## config.mk

```make
export PLATFORM = ihp-sg13g2
export DESIGN_NAME = fpalu_issue_arb_flat
export DESIGN_NICKNAME = d
export VERILOG_FILES = /design/src/rtl/fpalu_issue_arb_if.sv /design/src/rtl/fpalu_issue_arb.sv /design/src/flat_wrapper.sv
export SDC_FILE = /design/constraint.sdc
export NUM_CORES = 1
export LEC_CHECK = 0
export BUFFER_PORTS_ARGS = -buffer_cell sg13g2_buf_2
export CORE_AREA = 25 25 211 158
export CTS_CLUSTER_SIZE = 6
export DETAILED_ROUTE_END_ITERATION = 12
export DIE_AREA = 0 0 236 183
export PLACE_DENSITY_LB_ADDON = 0.1
export SLEW_MARGIN = 15
export SYNTH_ARGS = -nofsm -noshare
export SYNTH_HDL_FRONTEND = slang
export SYNTH_SLANG_ARGS = --single-unit
```

## constraint.sdc

```tcl
create_clock -name clk2 -period 1.41 [get_ports clk2]
set_input_delay 0.282 -clock clk2 [delete_from_list [all_inputs] [get_ports clk2]]
set_output_delay 0.282 -clock clk2 [all_outputs]
set_load 0.01 [all_outputs]
```

## src/rtl/fpalu_issue_arb_if.sv

```systemverilog
`default_nettype none
// ============================================================================
// Module : fpalu_issue_arb_if
// Request, ALU and response bundle for the shared FP ALU issue arbiter.
// Rev    : 1.0
// ============================================================================
interface fpalu_issue_arb_if #(
    parameter int TW = 4
);
    logic          req0_valid;
    logic          req0_ready;
    logic [1:0]    req0_opcode;
    logic [28:0]   req0_a;
    logic [28:0]   req0_b;
    logic [TW-1:0] req0_tag;

    logic          req1_valid;
    logic          req1_ready;
    logic [1:0]    req1_opcode;
    logic [28:0]   req1_a;
    logic [28:0]   req1_b;
    logic [TW-1:0] req1_tag;

    logic          alu_en;
    logic [1:0]    alu_opcode;
    logic [28:0]   alu_a;
    logic [28:0]   alu_b;
    logic [28:0]   alu_y;

    logic          rsp0_valid;
    logic          rsp1_valid;
    logic [TW-1:0] rsp_tag;
    logic [28:0]   rsp_data;
    logic          busy;

    modport slave (
        input  req0_valid, req0_opcode, req0_a, req0_b, req0_tag,
        input  req1_valid, req1_opcode, req1_a, req1_b, req1_tag,
        input  alu_y,
        output req0_ready, req1_ready,
        output alu_en, alu_opcode, alu_a, alu_b,
        output rsp0_valid, rsp1_valid, rsp_tag, rsp_data, busy
    );

    modport master (
        output req0_valid, req0_opcode, req0_a, req0_b, req0_tag,
        output req1_valid, req1_opcode, req1_a, req1_b, req1_tag,
        output alu_y,
        input  req0_ready, req1_ready,
        input  alu_en, alu_opcode, alu_a, alu_b,
        input  rsp0_valid, rsp1_valid, rsp_tag, rsp_data, busy
    );
endinterface
`default_nettype wire

```

## src/rtl/fpalu_issue_arb.sv

```systemverilog
`default_nettype none
// ============================================================================
// Module : fpalu_issue_arb
// Round-robin issue of two requesters onto one pipelined FP ALU, tag return.
// Rev    : 1.0
// ============================================================================
module fpalu_issue_arb #(
    parameter int LAT = 5,
    parameter int TW  = 4
) (
    input wire               clk2,
    input wire               rst_n,
    input wire               clr,
    fpalu_issue_arb_if.slave bus
);
    localparam logic [1:0] c_OP_NORM = 2'b00;
    localparam logic [1:0] c_OP_RST  = 2'b11;

    logic           last_q,    last_d;
    logic           alu_en_q,  alu_en_d;
    logic [1:0]     alu_op_q,  alu_op_d;
    logic [28:0]    alu_a_q,   alu_a_d;
    logic [28:0]    alu_b_q,   alu_b_d;
    logic [LAT-1:0] pv_q,      pv_d;
    logic [LAT-1:0] pid_q,     pid_d;
    logic [LAT-1:0] pn_q,      pn_d;
    logic [TW-1:0]  ptag_q [LAT];
    logic [TW-1:0]  ptag_d [LAT];
    logic           rsp0_q,    rsp0_d;
    logic           rsp1_q,    rsp1_d;
    logic           rspn_q,    rspn_d;
    logic [TW-1:0]  rsp_tag_q, rsp_tag_d;

    logic w_busy, w_norm_busy;
    logic w_elig0, w_elig1, w_gnt0, w_gnt1, w_xfer;

    // The response register counts as the last pipe stage, so a normalize
    // op blocks everything until its response cycle has gone by.
    assign w_busy      = alu_en_q | (|pv_q) | rsp0_q | rsp1_q;
    assign w_norm_busy = (|(pv_q & pn_q)) | rspn_q;

    always_comb begin
        w_elig0 = bus.req0_valid & ~clr &
                  ((bus.req0_opcode == c_OP_NORM) ? ~w_busy : ~w_norm_busy);
        w_elig1 = bus.req1_valid & ~clr &
                  ((bus.req1_opcode == c_OP_NORM) ? ~w_busy : ~w_norm_busy);
        w_gnt0  = w_elig0 & (~w_elig1 | last_q);
        w_gnt1  = w_elig1 & (~w_elig0 | ~last_q);
        w_xfer  = w_gnt0 | w_gnt1;
    end

    always_comb begin
        last_d   = last_q;
        alu_op_d = alu_op_q;
        alu_a_d  = alu_a_q;
        alu_b_d  = alu_b_q;
        alu_en_d = w_xfer;
        pv_d     = '0;
        pid_d    = '0;
        pn_d     = '0;
        for (int i = 0; i < LAT; i++) ptag_d[i] = '0;

        if (w_xfer) last_d = w_gnt1;
        if (w_gnt1) begin
            alu_op_d = bus.req1_opcode;
            alu_a_d  = bus.req1_a;
            alu_b_d  = bus.req1_b;
        end else if (w_gnt0) begin
            alu_op_d = bus.req0_opcode;
            alu_a_d  = bus.req0_a;
            alu_b_d  = bus.req0_b;
        end

        pv_d[0]   = w_xfer;
        pid_d[0]  = w_gnt1;
        pn_d[0]   = w_xfer & (alu_op_d == c_OP_NORM);
        ptag_d[0] = w_gnt1 ? bus.req1_tag : bus.req0_tag;
        for (int i = 1; i < LAT; i++) begin
            pv_d[i]   = pv_q[i-1];
            pid_d[i]  = pid_q[i-1];
            pn_d[i]   = pn_q[i-1];
            ptag_d[i] = ptag_q[i-1];
        end
        if (clr) pv_d = '0;

        rsp0_d    = pv_q[LAT-1] & ~pid_q[LAT-1] & ~clr;
        rsp1_d    = pv_q[LAT-1] &  pid_q[LAT-1] & ~clr;
        rspn_d    = pv_q[LAT-1] &  pn_q[LAT-1]  & ~clr;
        rsp_tag_d = ptag_q[LAT-1];
    end

    always_ff @(posedge clk2 or negedge rst_n) begin
        if (!rst_n) begin
            last_q    <= 1'b1;
            alu_en_q  <= 1'b0;
            alu_op_q  <= c_OP_RST;
            alu_a_q   <= '0;
            alu_b_q   <= '0;
            pv_q      <= '0;
            pid_q     <= '0;
            pn_q      <= '0;
            for (int i = 0; i < LAT; i++) ptag_q[i] <= '0;
            rsp0_q    <= 1'b0;
            rsp1_q    <= 1'b0;
            rspn_q    <= 1'b0;
            rsp_tag_q <= '0;
        end else begin
            last_q    <= last_d;
            alu_en_q  <= alu_en_d;
            alu_op_q  <= alu_op_d;
            alu_a_q   <= alu_a_d;
            alu_b_q   <= alu_b_d;
            pv_q      <= pv_d;
            pid_q     <= pid_d;
            pn_q      <= pn_d;
            for (int i = 0; i < LAT; i++) ptag_q[i] <= ptag_d[i];
            rsp0_q    <= rsp0_d;
            rsp1_q    <= rsp1_d;
            rspn_q    <= rspn_d;
            rsp_tag_q <= rsp_tag_d;
        end
    end

    assign bus.req0_ready = w_gnt0;
    assign bus.req1_ready = w_gnt1;
    assign bus.alu_en     = alu_en_q;
    assign bus.alu_opcode = alu_op_q;
    assign bus.alu_a      = alu_a_q;
    assign bus.alu_b      = alu_b_q;
    assign bus.rsp0_valid = rsp0_q;
    assign bus.rsp1_valid = rsp1_q;
    assign bus.rsp_tag    = rsp_tag_q;
    assign bus.rsp_data   = bus.alu_y;
    assign bus.busy       = w_busy;
endmodule
`default_nettype wire

```

## src/flat_wrapper.sv

```systemverilog
// flat-port wrapper written by rule: the top's interface ports become plain ports
module fpalu_issue_arb_flat 
#(
    parameter int LAT = 5,
    parameter int TW  = 4
)
  (clk2, rst_n, clr, bus_req0_valid, bus_req0_opcode, bus_req0_a, bus_req0_b, bus_req0_tag, bus_req1_valid, bus_req1_opcode, bus_req1_a, bus_req1_b, bus_req1_tag, bus_alu_y, bus_req0_ready, bus_req1_ready, bus_alu_en, bus_alu_opcode, bus_alu_a, bus_alu_b, bus_rsp0_valid, bus_rsp1_valid, bus_rsp_tag, bus_rsp_data, bus_busy);
  fpalu_issue_arb_if #(.TW(TW)) bus_i ();
  input wire clk2;
  input wire rst_n;
  input wire clr;
  input wire logic [$bits(bus_i.req0_valid)-1:0] bus_req0_valid;
  input wire logic [$bits(bus_i.req0_opcode)-1:0] bus_req0_opcode;
  input wire logic [$bits(bus_i.req0_a)-1:0] bus_req0_a;
  input wire logic [$bits(bus_i.req0_b)-1:0] bus_req0_b;
  input wire logic [$bits(bus_i.req0_tag)-1:0] bus_req0_tag;
  input wire logic [$bits(bus_i.req1_valid)-1:0] bus_req1_valid;
  input wire logic [$bits(bus_i.req1_opcode)-1:0] bus_req1_opcode;
  input wire logic [$bits(bus_i.req1_a)-1:0] bus_req1_a;
  input wire logic [$bits(bus_i.req1_b)-1:0] bus_req1_b;
  input wire logic [$bits(bus_i.req1_tag)-1:0] bus_req1_tag;
  input wire logic [$bits(bus_i.alu_y)-1:0] bus_alu_y;
  output wire logic [$bits(bus_i.req0_ready)-1:0] bus_req0_ready;
  output wire logic [$bits(bus_i.req1_ready)-1:0] bus_req1_ready;
  output wire logic [$bits(bus_i.alu_en)-1:0] bus_alu_en;
  output wire logic [$bits(bus_i.alu_opcode)-1:0] bus_alu_opcode;
  output wire logic [$bits(bus_i.alu_a)-1:0] bus_alu_a;
  output wire logic [$bits(bus_i.alu_b)-1:0] bus_alu_b;
  output wire logic [$bits(bus_i.rsp0_valid)-1:0] bus_rsp0_valid;
  output wire logic [$bits(bus_i.rsp1_valid)-1:0] bus_rsp1_valid;
  output wire logic [$bits(bus_i.rsp_tag)-1:0] bus_rsp_tag;
  output wire logic [$bits(bus_i.rsp_data)-1:0] bus_rsp_data;
  output wire logic [$bits(bus_i.busy)-1:0] bus_busy;
  assign bus_i.req0_valid = bus_req0_valid;
  assign bus_i.req0_opcode = bus_req0_opcode;
  assign bus_i.req0_a = bus_req0_a;
  assign bus_i.req0_b = bus_req0_b;
  assign bus_i.req0_tag = bus_req0_tag;
  assign bus_i.req1_valid = bus_req1_valid;
  assign bus_i.req1_opcode = bus_req1_opcode;
  assign bus_i.req1_a = bus_req1_a;
  assign bus_i.req1_b = bus_req1_b;
  assign bus_i.req1_tag = bus_req1_tag;
  assign bus_i.alu_y = bus_alu_y;
  assign bus_req0_ready = bus_i.req0_ready;
  assign bus_req1_ready = bus_i.req1_ready;
  assign bus_alu_en = bus_i.alu_en;
  assign bus_alu_opcode = bus_i.alu_opcode;
  assign bus_alu_a = bus_i.alu_a;
  assign bus_alu_b = bus_i.alu_b;
  assign bus_rsp0_valid = bus_i.rsp0_valid;
  assign bus_rsp1_valid = bus_i.rsp1_valid;
  assign bus_rsp_tag = bus_i.rsp_tag;
  assign bus_rsp_data = bus_i.rsp_data;
  assign bus_busy = bus_i.busy;
  fpalu_issue_arb #(.LAT(LAT), .TW(TW)) u_core (.clk2(clk2), .rst_n(rst_n), .clr(clr), .bus(bus_i));
endmodule
```

==> results.cfg, run 1 <==
[outcome]
status = finished, violations left
violations = fanout limit, setup timing

[yosys]
ys.flop_type = dfrbpq_1
synthesis.area_sq_um = 8300
ys_seq_area_frac = 0.608
synth_top_area_share = 0.608
synth_cells = 445
synth_nets = 607
synth_area_leader_cell = dfrbpq_1
synth-seq-cells = 103
ys_top_cells_by_area = dfrbpq_1 61%, a221oi_1 10%, inv_1 7.9%, nor3_1 6.6%, buf_1 3.6%
ys_types = 27
yosys_warnings = 1
postSynthAreaPerCell_sq_um = 18.7

[route]
via_per_inst = 5.54
wl_metal3_microns = 10700
wl_per_cell_microns = 32.4
routed_wl_microns = 22500
routedLengthmetal2_microns = 11600
final_antenna_net_count = 0
vias = 3857
wl_metal4_microns = 184
dr.pass1.iters = 4
drc = 0
drt_iter0_markers = 189

[power_and_ir_drop]
pwr-share-comb = 0.147
power_density_nw_per_um2 = 727
p_total_w = 0.00842
p_switching_w = 0.00161
power.leakage_nw = 856
pwr-share-clk = 0.307
peakVddDrop_mv = 5.70
pwr-share-seq = 0.545
p_int_w = 0.00682
p_sw_frac = 0.191

[worst_setup_path]
r2r_setup_slack_ns = -0.08
crit_path_end_kind = primary output
crit_chain = nor4_2 -> and4_1 -> a21o_2 -> a21oi_2 -> buf_8 -> buf_8
critPathBufInv = 2
cpMaxStageDelayCell = nor4_2
critPathLaunchType = flip-flop
critical_path.top_delay_family = simple AND/OR/NAND/NOR gates
cp-startpoint = u_core.bus.rsp1_valid
cpMostUsedCell = buf_8
rr_startpoint = u_core.bus.rsp1_valid
path_depth = 6
path_max_fanout = 3
crit_end = bus_req1_ready
cp.required_ns = 1.13
r2r_cells = 9
critPathArrivalTime_ns = 1.27
r2r-end = u_core.bus.alu_b[23]
critical_path_class = reg2out
max_stage_delay_ns = 0.22

[layout]
area_delta_synth_final_pct = 39.5
final_util = 0.486
n_antenna_cell = 0
n_fill_cell = 1395
fin_nets = 851
drive_gt1_frac = 0.405

[sta]
drv_fanout = 1
fin_setup_tns_ns = -0.659
max_freq_mhz = 643
relSlewSlack = 0.912
final_hold_viol_count = 0
fin_crit_sh = 1.10
worstMarginPinSlew_ns = 0.221
min_period_ns = 1.55
skew_ns = 0.00446
finalWorstSetupSlack_ns = -0.144
final_max_slew_viol_count = 0
whs_ns = 0.148
final-setup-viol-count = 28
grt_setup_unrepaired = yes

[global_routing]
antenna_found_initial = 0
grt_pass1_wl_microns = 33000
grt.overflow.total = 0
track_usage = 0.0695
grt_max_degree = 17
first_global_vias = 4423

[cts]
cts_tree = done
cts_sinks = 103
clk_pin_slew_ns = 0.03
hold_buffers = 0
numCtsBuffers = 17
clock_latency_ns = 0.30
root_buffer = buf_8
cts_buffer_depth = 2
htree_levels = 4

[hold_path]
hp-class = in2reg

[placement]
place_hpwl_microns = 18500
port_buffers = 202
place_congestion = 0.601
dp_slack_ns = -0.0634

[die]
ios = 261
die_x_microns = 236
start_util = 0.349
dieHeight_microns = 183
dieArea_sq_um = 43200
n_tap_cell = 0
design.core.area_sq_um = 23800
rows = 34

[run]
cap_violations = 0
-- cell usage after synthesis, types with 2 or more instances --
cell type    n
buf_16       6
nor2b_1      9
dfrbpq_1   103
and2_1       3
inv_1      120
buf_2        3
buf_1       41
o21ai_1      2
buf_4        6
a221oi_1    60
nand3_1      2
nor2_1       5
mux2_1       4
nor3_1      60
nand2_1      2
a21oi_1      6
a22oi_1      3
-- worst min path at each step --
| stage | startpoint | endpoint | slack [ns] | cells past startpoint |
|---|---|---|---|---|
| detailed placement | u_core.ptag_d[4] | u_core.ptag_d[0] | 0.18 | 0 |
| global placement | u_core.rsp_tag_d[3] | u_core.bus.rsp_tag[3] | 0.18 | 0 |
| CTS | bus_req0_opcode[0] | u_core.bus.alu_opcode[0] | 0.12 | 2 |
| global route | bus_req0_opcode[0] | u_core.bus.alu_opcode[0] | 0.13 | 2 |
| finish | bus_req0_opcode[0] | u_core.bus.alu_opcode[0] | 0.15 | 2 |
| floorplan | u_core.rsp_tag_d[0] | u_core.bus.rsp_tag[0] | 0.18 | 0 |
-- per-stage QoR --
step                      instance area, sq um  cells
after floorplan                           8300    445
after global placement                   10200    660
after global routing                     11600    696
after detailed placement                 10200    660
final                                    11600    696
after CTS                                11200    692
-- worst register-to-register path: stages (launching register included) --
cell,delay (ns)
dfrbpq_2,0.18
nor4_2,0.22
nand4_1,0.16
o21ai_1,0.12
a21oi_2,0.12
buf_8,0.10
buf_2,0.09
buf_16,0.08
buf_8,0.08
a221oi_1,0.19
-- cell type report --
| cell class | count | area (sq um) | share of cell area |
|---|---|---|---|
| sequential | 103 | 5050 | 0.436 |
| timing repair buffer | 282 | 3170 | 0.274 |
| multi-input combinational | 165 | 1910 | 0.165 |
| clock buffer | 17 | 749 | 0.0647 |
| clock inverter | 9 | 49.0 | 0.00423 |
| inverter | 120 | 653 | 0.0564 |
-- power by group through the flow --
| stage | registers, W | logic [W] | clock network, W |
|---|---|---|---|
| after floorplan | 0.00466 | 0.000447 | 0 |
| after global placement | 0.00462 | 0.00113 | 0 |
| after detailed placement | 0.00462 | 0.00114 | 0 |
| after CTS | 0.00460 | 0.00120 | 0.00264 |
| after global routing | 0.00463 | 0.00137 | 0.00276 |
| final | 0.00459 | 0.00124 | 0.00259 |
-- routing by layer --
layer | part of all wire | track usage | up-vias
Metal5 | 0.00013 | 0 | -
Metal3 | 0.48 | 0.118 | 31
Metal2 | 0.52 | 0.164 | 1781
Metal1 | - | - | 2043
Metal4 | 0.0082 | 0.000202 | 2
-- cells in the final DEF, fill, tap and decap left out, types with 2 or more instances in the layout --
| master | n |
|---|---|
| nor2_1 | 5 |
| nor3_1 | 60 |
| buf_2 | 213 |
| nor2b_1 | 9 |
| a21oi_2 | 3 |
| and2_1 | 3 |
| a221oi_1 | 60 |
| buf_1 | 27 |
| buf_4 | 9 |
| a21oi_1 | 4 |
| dfrbpq_1 | 100 |
| a22oi_1 | 3 |
| nand2_1 | 2 |
| buf_16 | 22 |
| buf_8 | 28 |
| mux2_1 | 4 |
| nand3_1 | 2 |
| o21ai_1 | 2 |
| dfrbpq_2 | 3 |
| inv_1 | 129 |
-- what timing repair did --
item,CTS,global route
pin swaps,7,37
setup buffers,8,7
gates resized for setup,28,41
endpoints found under the setup margin,35,67
-- cells by family (layout without fill, tap and decap cells) --
logic type             Yosys count  count (layout)  share of synthesized area
AO/OA/AOI/OAI                   73              73                      0.121
buffers and inverters          177             428                      0.164
flip-flops                     103             103                      0.608
multiplexers                     4               4                    0.00874
AND/OR/NAND/NOR                 88              88                     0.0984
-- registers in the layout, summed over array words and instances (netlist names) --
name,flops
u_core.bus.alu_a,29
u_core.bus.alu_b,29
u_core.bus.alu_opcode,2
u_core.bus.rsp0_valid,1
u_core.bus.rsp1_valid,1
u_core.bus.rsp_tag,4
u_core.last_q,1
u_core.pid_q,5
u_core.pn_q,5
u_core.ptag_d,16
u_core.pv_q,5
u_core.rsp_tag_d,4
u_core.rspn_q,1
(Power assumes the default switching activity.)
==> run 2: changes to the inputs <==
CELL_PAD_IN_SITES_DETAIL_PLACEMENT = 1   (was not set)
CELL_PAD_IN_SITES_GLOBAL_PLACEMENT = 1   (was not set)
clock period = 1.5 ns   (was 1.41 ns; I/O delays follow)
==> results.cfg, run 2 (synthesis results as in run 1) <==
[outcome]
status = finished, violations left
violations = fanout limit, setup timing

[cts]
root_buffer = buf_8
cts_sinks = 103
clk_pin_slew_ns = 0.03
numCtsBuffers = 17
clock_latency_ns = 0.30
htree_levels = 4
hold_buffers = 0
cts_tree = done
cts_buffer_depth = 2

[route]
routedLengthmetal2_microns = 13000
via_per_inst = 5.68
wl_metal3_microns = 10900
wl_metal4_microns = 130
drt_iter0_markers = 197
vias = 4017
final_antenna_net_count = 0
wl_per_cell_microns = 33.9
routed_wl_microns = 24000
dr.pass1.iters = 4
drc = 0

[placement]
port_buffers = 202
place_congestion = 0.563
place_hpwl_microns = 19700
dpl-instance-area_sq_um = 10200

[layout]
area_delta_synth_final_pct = 38.9
drive_gt1_frac = 0.389
fin_area_sq_um = 11500
n_antenna_cell = 0
final_common_cell = buf_2
final_util = 0.484
final_cell_mix = 212 x buf_2, 129 x inv_1, 100 x dfrbpq_1, 60 x nor3_1, 60 x a221oi_1
fin_nets = 862

[worst_setup_path]
critical_path_class = reg2out
r2r-end = u_core.bus.alu_a[9]
critical_path.top_delay_family = simple AND/OR/NAND/NOR gates
r2r_setup_slack_ns = 0.02
cpMostUsedCell = buf_8
cp-startpoint = u_core.pv_q[4]
crit_path_end_kind = primary output
cp.required_ns = 1.20
critPathLaunchType = flip-flop
critPathArrivalTime_ns = 1.29
r2r_cells = 9
path_max_fanout = 3
cpMaxStageDelayCell = and4_1
max_stage_delay_ns = 0.25
crit_chain = nor4_2 -> and4_1 -> a21o_2 -> a21oi_2 -> buf_8 -> buf_8
rr_startpoint = u_core.pv_q[4]
critPathBufInv = 2

[sta]
fin_setup_tns_ns = -0.155
final_hold_viol_count = 0
relSlewSlack = 0.901
final-setup-viol-count = 2
grt_setup_unrepaired = yes
drv_fanout = 1
max_freq_mhz = 629
skew_ns = 0.00997
fin_crit_sh = 1.06
final_max_slew_viol_count = 0
finalWorstSetupSlack_ns = -0.0894
min_period_ns = 1.59
worstMarginPinSlew_ns = 0.248

[global_routing]
grt_max_degree = 17
grt_pass1_wl_microns = 34600
top_usage_layer = Metal2
use_metal2 = 0.175
antenna_found_initial = 0
grt_use_metal4 = 0.000404
first_global_vias = 4552
track_usage = 0.0734
grt.overflow.total = 0
use_metal3 = 0.124

[die]
start_util = 0.349
design.core.area_sq_um = 23800
rows = 34
dieHeight_microns = 183
dieArea_sq_um = 43200
n_tap_cell = 0
ios = 261
die_x_microns = 236

[run]
cap_violations = 0

[power_and_ir_drop]
p_sw_frac = 0.193
power_density_nw_per_um2 = 687
power.leakage_nw = 798
p_int_w = 0.00639
pwr-share-comb = 0.147
pwr-share-seq = 0.545
peakVddDrop_mv = 14.0
pwr-share-clk = 0.308
p_switching_w = 0.00153

[hold_path]
hold_path_depth = 2
hold_start = bus_req0_opcode[1]
hp-class = in2reg
min_to = u_core.bus.alu_opcode[1]
==> run 2: worst max-delay path by stage <==
| stage | to | slack (ns) | cells past startpoint |
|---|---|---|---|
| floorplan | bus_req1_ready | 0.23 | 6 |
| global placement | u_core.bus.alu_b[26] | 0.003 | 8 |
| detailed placement | u_core.bus.alu_a[4] | -0.05 | 8 |
| CTS | bus_req1_ready | -0.12 | 6 |
| global route | bus_req0_ready | -0.23 | 6 |
| finish | bus_req1_ready | -0.09 | 6 |
==> run 2: repair_timing <==
item,4_1_cts,5_1_grt
gates cloned,0,0
resized for setup,30,42
setup buffers,14,5
pin swaps,6,42
endpoints found under the setup margin,10,68
==> run 2: metal layers <==
metal / part of all wire / vias to the layer above
Metal1: - / 2064
Metal2: 0.54 / 1911
Metal3: 0.45 / 42
Metal4: 0.0054 / 0
Metal5: 0 / -
==> run 2: power groups by stage <==
stage               clock, W  combinational (W)  sequential (W)
floorplan                  0           0.000420         0.00438
finish               0.00244            0.00116         0.00432
global placement           0            0.00105         0.00434
global route         0.00260            0.00128         0.00435
CTS                  0.00249            0.00112         0.00432
detailed placement         0            0.00107         0.00435
==> run 2: per-stage QoR <==
| step | hold WS [ns] | setup slack, ns | cells | total power (W) |
|---|---|---|---|---|
| finish | 0.176 | -0.0894 | 707 | 0.00792 |
| CTS | 0.141 | -0.115 | 707 | 0.00793 |
| floorplan | 0.184 | 0.229 | 445 | 0.00480 |
| detailed placement | 0.185 | -0.0498 | 667 | 0.00542 |
| global placement | 0.185 | 0.00346 | 667 | 0.00540 |
| global route | 0.138 | -0.227 | 707 | 0.00823 |
==> run 2: area by class of cell <==
type,count,area (sq um)
Fill cell,1595,12300
Sequential cell,103,5050
Timing Repair Buffer,293,3120
Multi-Input combinational cell,165,1910
Clock buffer,17,749
Inverter,120,653
Clock inverter,9,49.0
==> run 3: changes to the inputs <==
CORE_AREA = 18 18 204 151   (was 25 25 211 158)
DIE_AREA = 0 0 222 169   (was 0 0 236 183)
==> results.cfg, run 3 (synthesis results as in run 1) <==
[placement]
port_buffers = 202
place_hpwl_microns = 18100
dp_slack_ns = -0.116
place_congestion = 0.585

[worst_setup_path]
cp.required_ns = 1.20
critPathLaunchType = flip-flop
critPathBufInv = 4
cpMostUsedCell = buf_8
cpMaxStageDelayCell = nor4_2
crit_chain = nor4_2 -> and4_1 -> buf_1 -> a21oi_2 -> a21oi_2 -> buf_8 -> buf_8 -> buf_8
critPathArrivalTime_ns = 1.37
critical_path_class = reg2out
r2r_setup_slack_ns = -0.08
path_max_fanout = 3
critical_path.top_delay_family = simple AND/OR/NAND/NOR gates
crit_path_end_kind = primary output
max_stage_delay_ns = 0.22

[sta]
max_freq_mhz = 598
worstMarginPinSlew_ns = 0.252
fin_crit_sh = 1.12
grt_setup_unrepaired = yes
final-setup-viol-count = 47
drv_fanout = 1
final_max_slew_viol_count = 0
finalWorstSetupSlack_ns = -0.173
min_period_ns = 1.67
fin_setup_tns_ns = -1.62
final_hold_viol_count = 0
relSlewSlack = 0.900
skew_ns = 0.00444

[layout]
final_common_cell = buf_2
n_antenna_cell = 0
n_fill_cell = 1572
area_delta_synth_final_pct = 40.3
drive_gt1_frac = 0.396
final_cell_mix = 213 x buf_2, 129 x inv_1, 100 x dfrbpq_1, 60 x nor3_1, 60 x a221oi_1
fin_nets = 860

[route]
dr.pass1.iters = 4
wl_metal3_microns = 10400
vias = 3937
wl_per_cell_microns = 31.4
via_per_inst = 5.58
final_antenna_net_count = 0
wl_metal4_microns = 148
drt_iter0_markers = 163
routedLengthmetal2_microns = 11600
routed_wl_microns = 22100
drc = 0

[hold_path]
hp-class = in2reg

[cts]
htree_levels = 4
clk_pin_slew_ns = 0.03
cts_buffer_depth = 2
numCtsBuffers = 17
cts_tree = done
clock_latency_ns = 0.29
cts_sinks = 103
root_buffer = buf_8

[die]
die_x_microns = 222
ios = 261
dieHeight_microns = 169
design.core.area_sq_um = 23900
dieArea_sq_um = 37500
rows = 34
start_util = 0.348
n_tap_cell = 0

[global_routing]
grt_max_degree = 17
antenna_found_initial = 0
grt_pass1_wl_microns = 32300
track_usage = 0.0771
first_global_vias = 4561
grt.overflow.total = 0

[power_and_ir_drop]
peakVddDrop_mv = 11.5
p_total_w = 0.00791
power.leakage_nw = 804
power_density_nw_per_um2 = 679

[outcome]
status = finished, violations left
violations = fanout limit, setup timing

[run]
cap_violations = 0
-- run 3: cell count changes in the layout (fill, tap and decap cells not counted) --
cell    delta
buf_8      +1
and2_1     +1
buf_16     +3
buf_2      +1
and2_2     -1
buf_1      -7
-- run 3: final cells by class --
cell class / count / area, sq um / area share
clock inverters: 9 / 49.0 / 0.00421
inverters: 120 / 653 / 0.0561
flip-flops and latches: 103 / 5050 / 0.434
repair buffers: 291 / 3240 / 0.278
multi-input cells: 165 / 1910 / 0.164
clock buffers: 17 / 749 / 0.0644
-- run 3: final timing paths --
path                                            end                from  cells past startpoint
max                                  bus_req0_ready      u_core.pv_q[4]                      8
min reg2reg                         u_core.pid_q[3]     u_core.pid_q[2]                      0
max reg2reg                    u_core.bus.alu_b[22]      u_core.pv_q[4]                     11
min in group asynchronous           u_core.pid_q[3]               rst_n                      1
max in group asynchronous      u_core.bus.alu_a[14]               rst_n                      3
min                        u_core.bus.alu_opcode[0]  bus_req0_opcode[0]                      2
-- run 3: through the flow --
step / cell area (sq um) / utilization / hold WS, ns / instances
6_report: 11600 / 0.488 / 0.169 / 705
5_1_grt: 11600 / 0.488 / 0.142 / 705
4_1_cts: 11200 / 0.471 / 0.148 / 696
3_5_place_dp: 10100 / 0.422 / 0.185 / 659
3_3_place_gp: 10100 / 0.422 / 0.184 / 658
2_1_floorplan: 8300 / - / 0.184 / 445
-- run 3: timing repair --
action | CTS | global route
pin swaps | 7 | 33
hold buffers | 0 | 0
endpoints found under the setup margin | 12 | 67
setup buffers | 13 | 15
gates resized for setup | 46 | 40
-- run 3: metal layers --
metal	part of all wire	track usage
Metal5	0	0
Metal4	0.0067	0.000117
Metal3	0.47	0.135
Metal2	0.53	0.178
-- run 3: report_power, final --
group / switching (W) / internal (W) / total [W]
combinational: 0.000548 / 0.000621 / 0.00117
clock: 0.000804 / 0.00161 / 0.00242
sequential: 0.000146 / 0.00418 / 0.00432
total: 0.00150 / 0.00641 / 0.00791
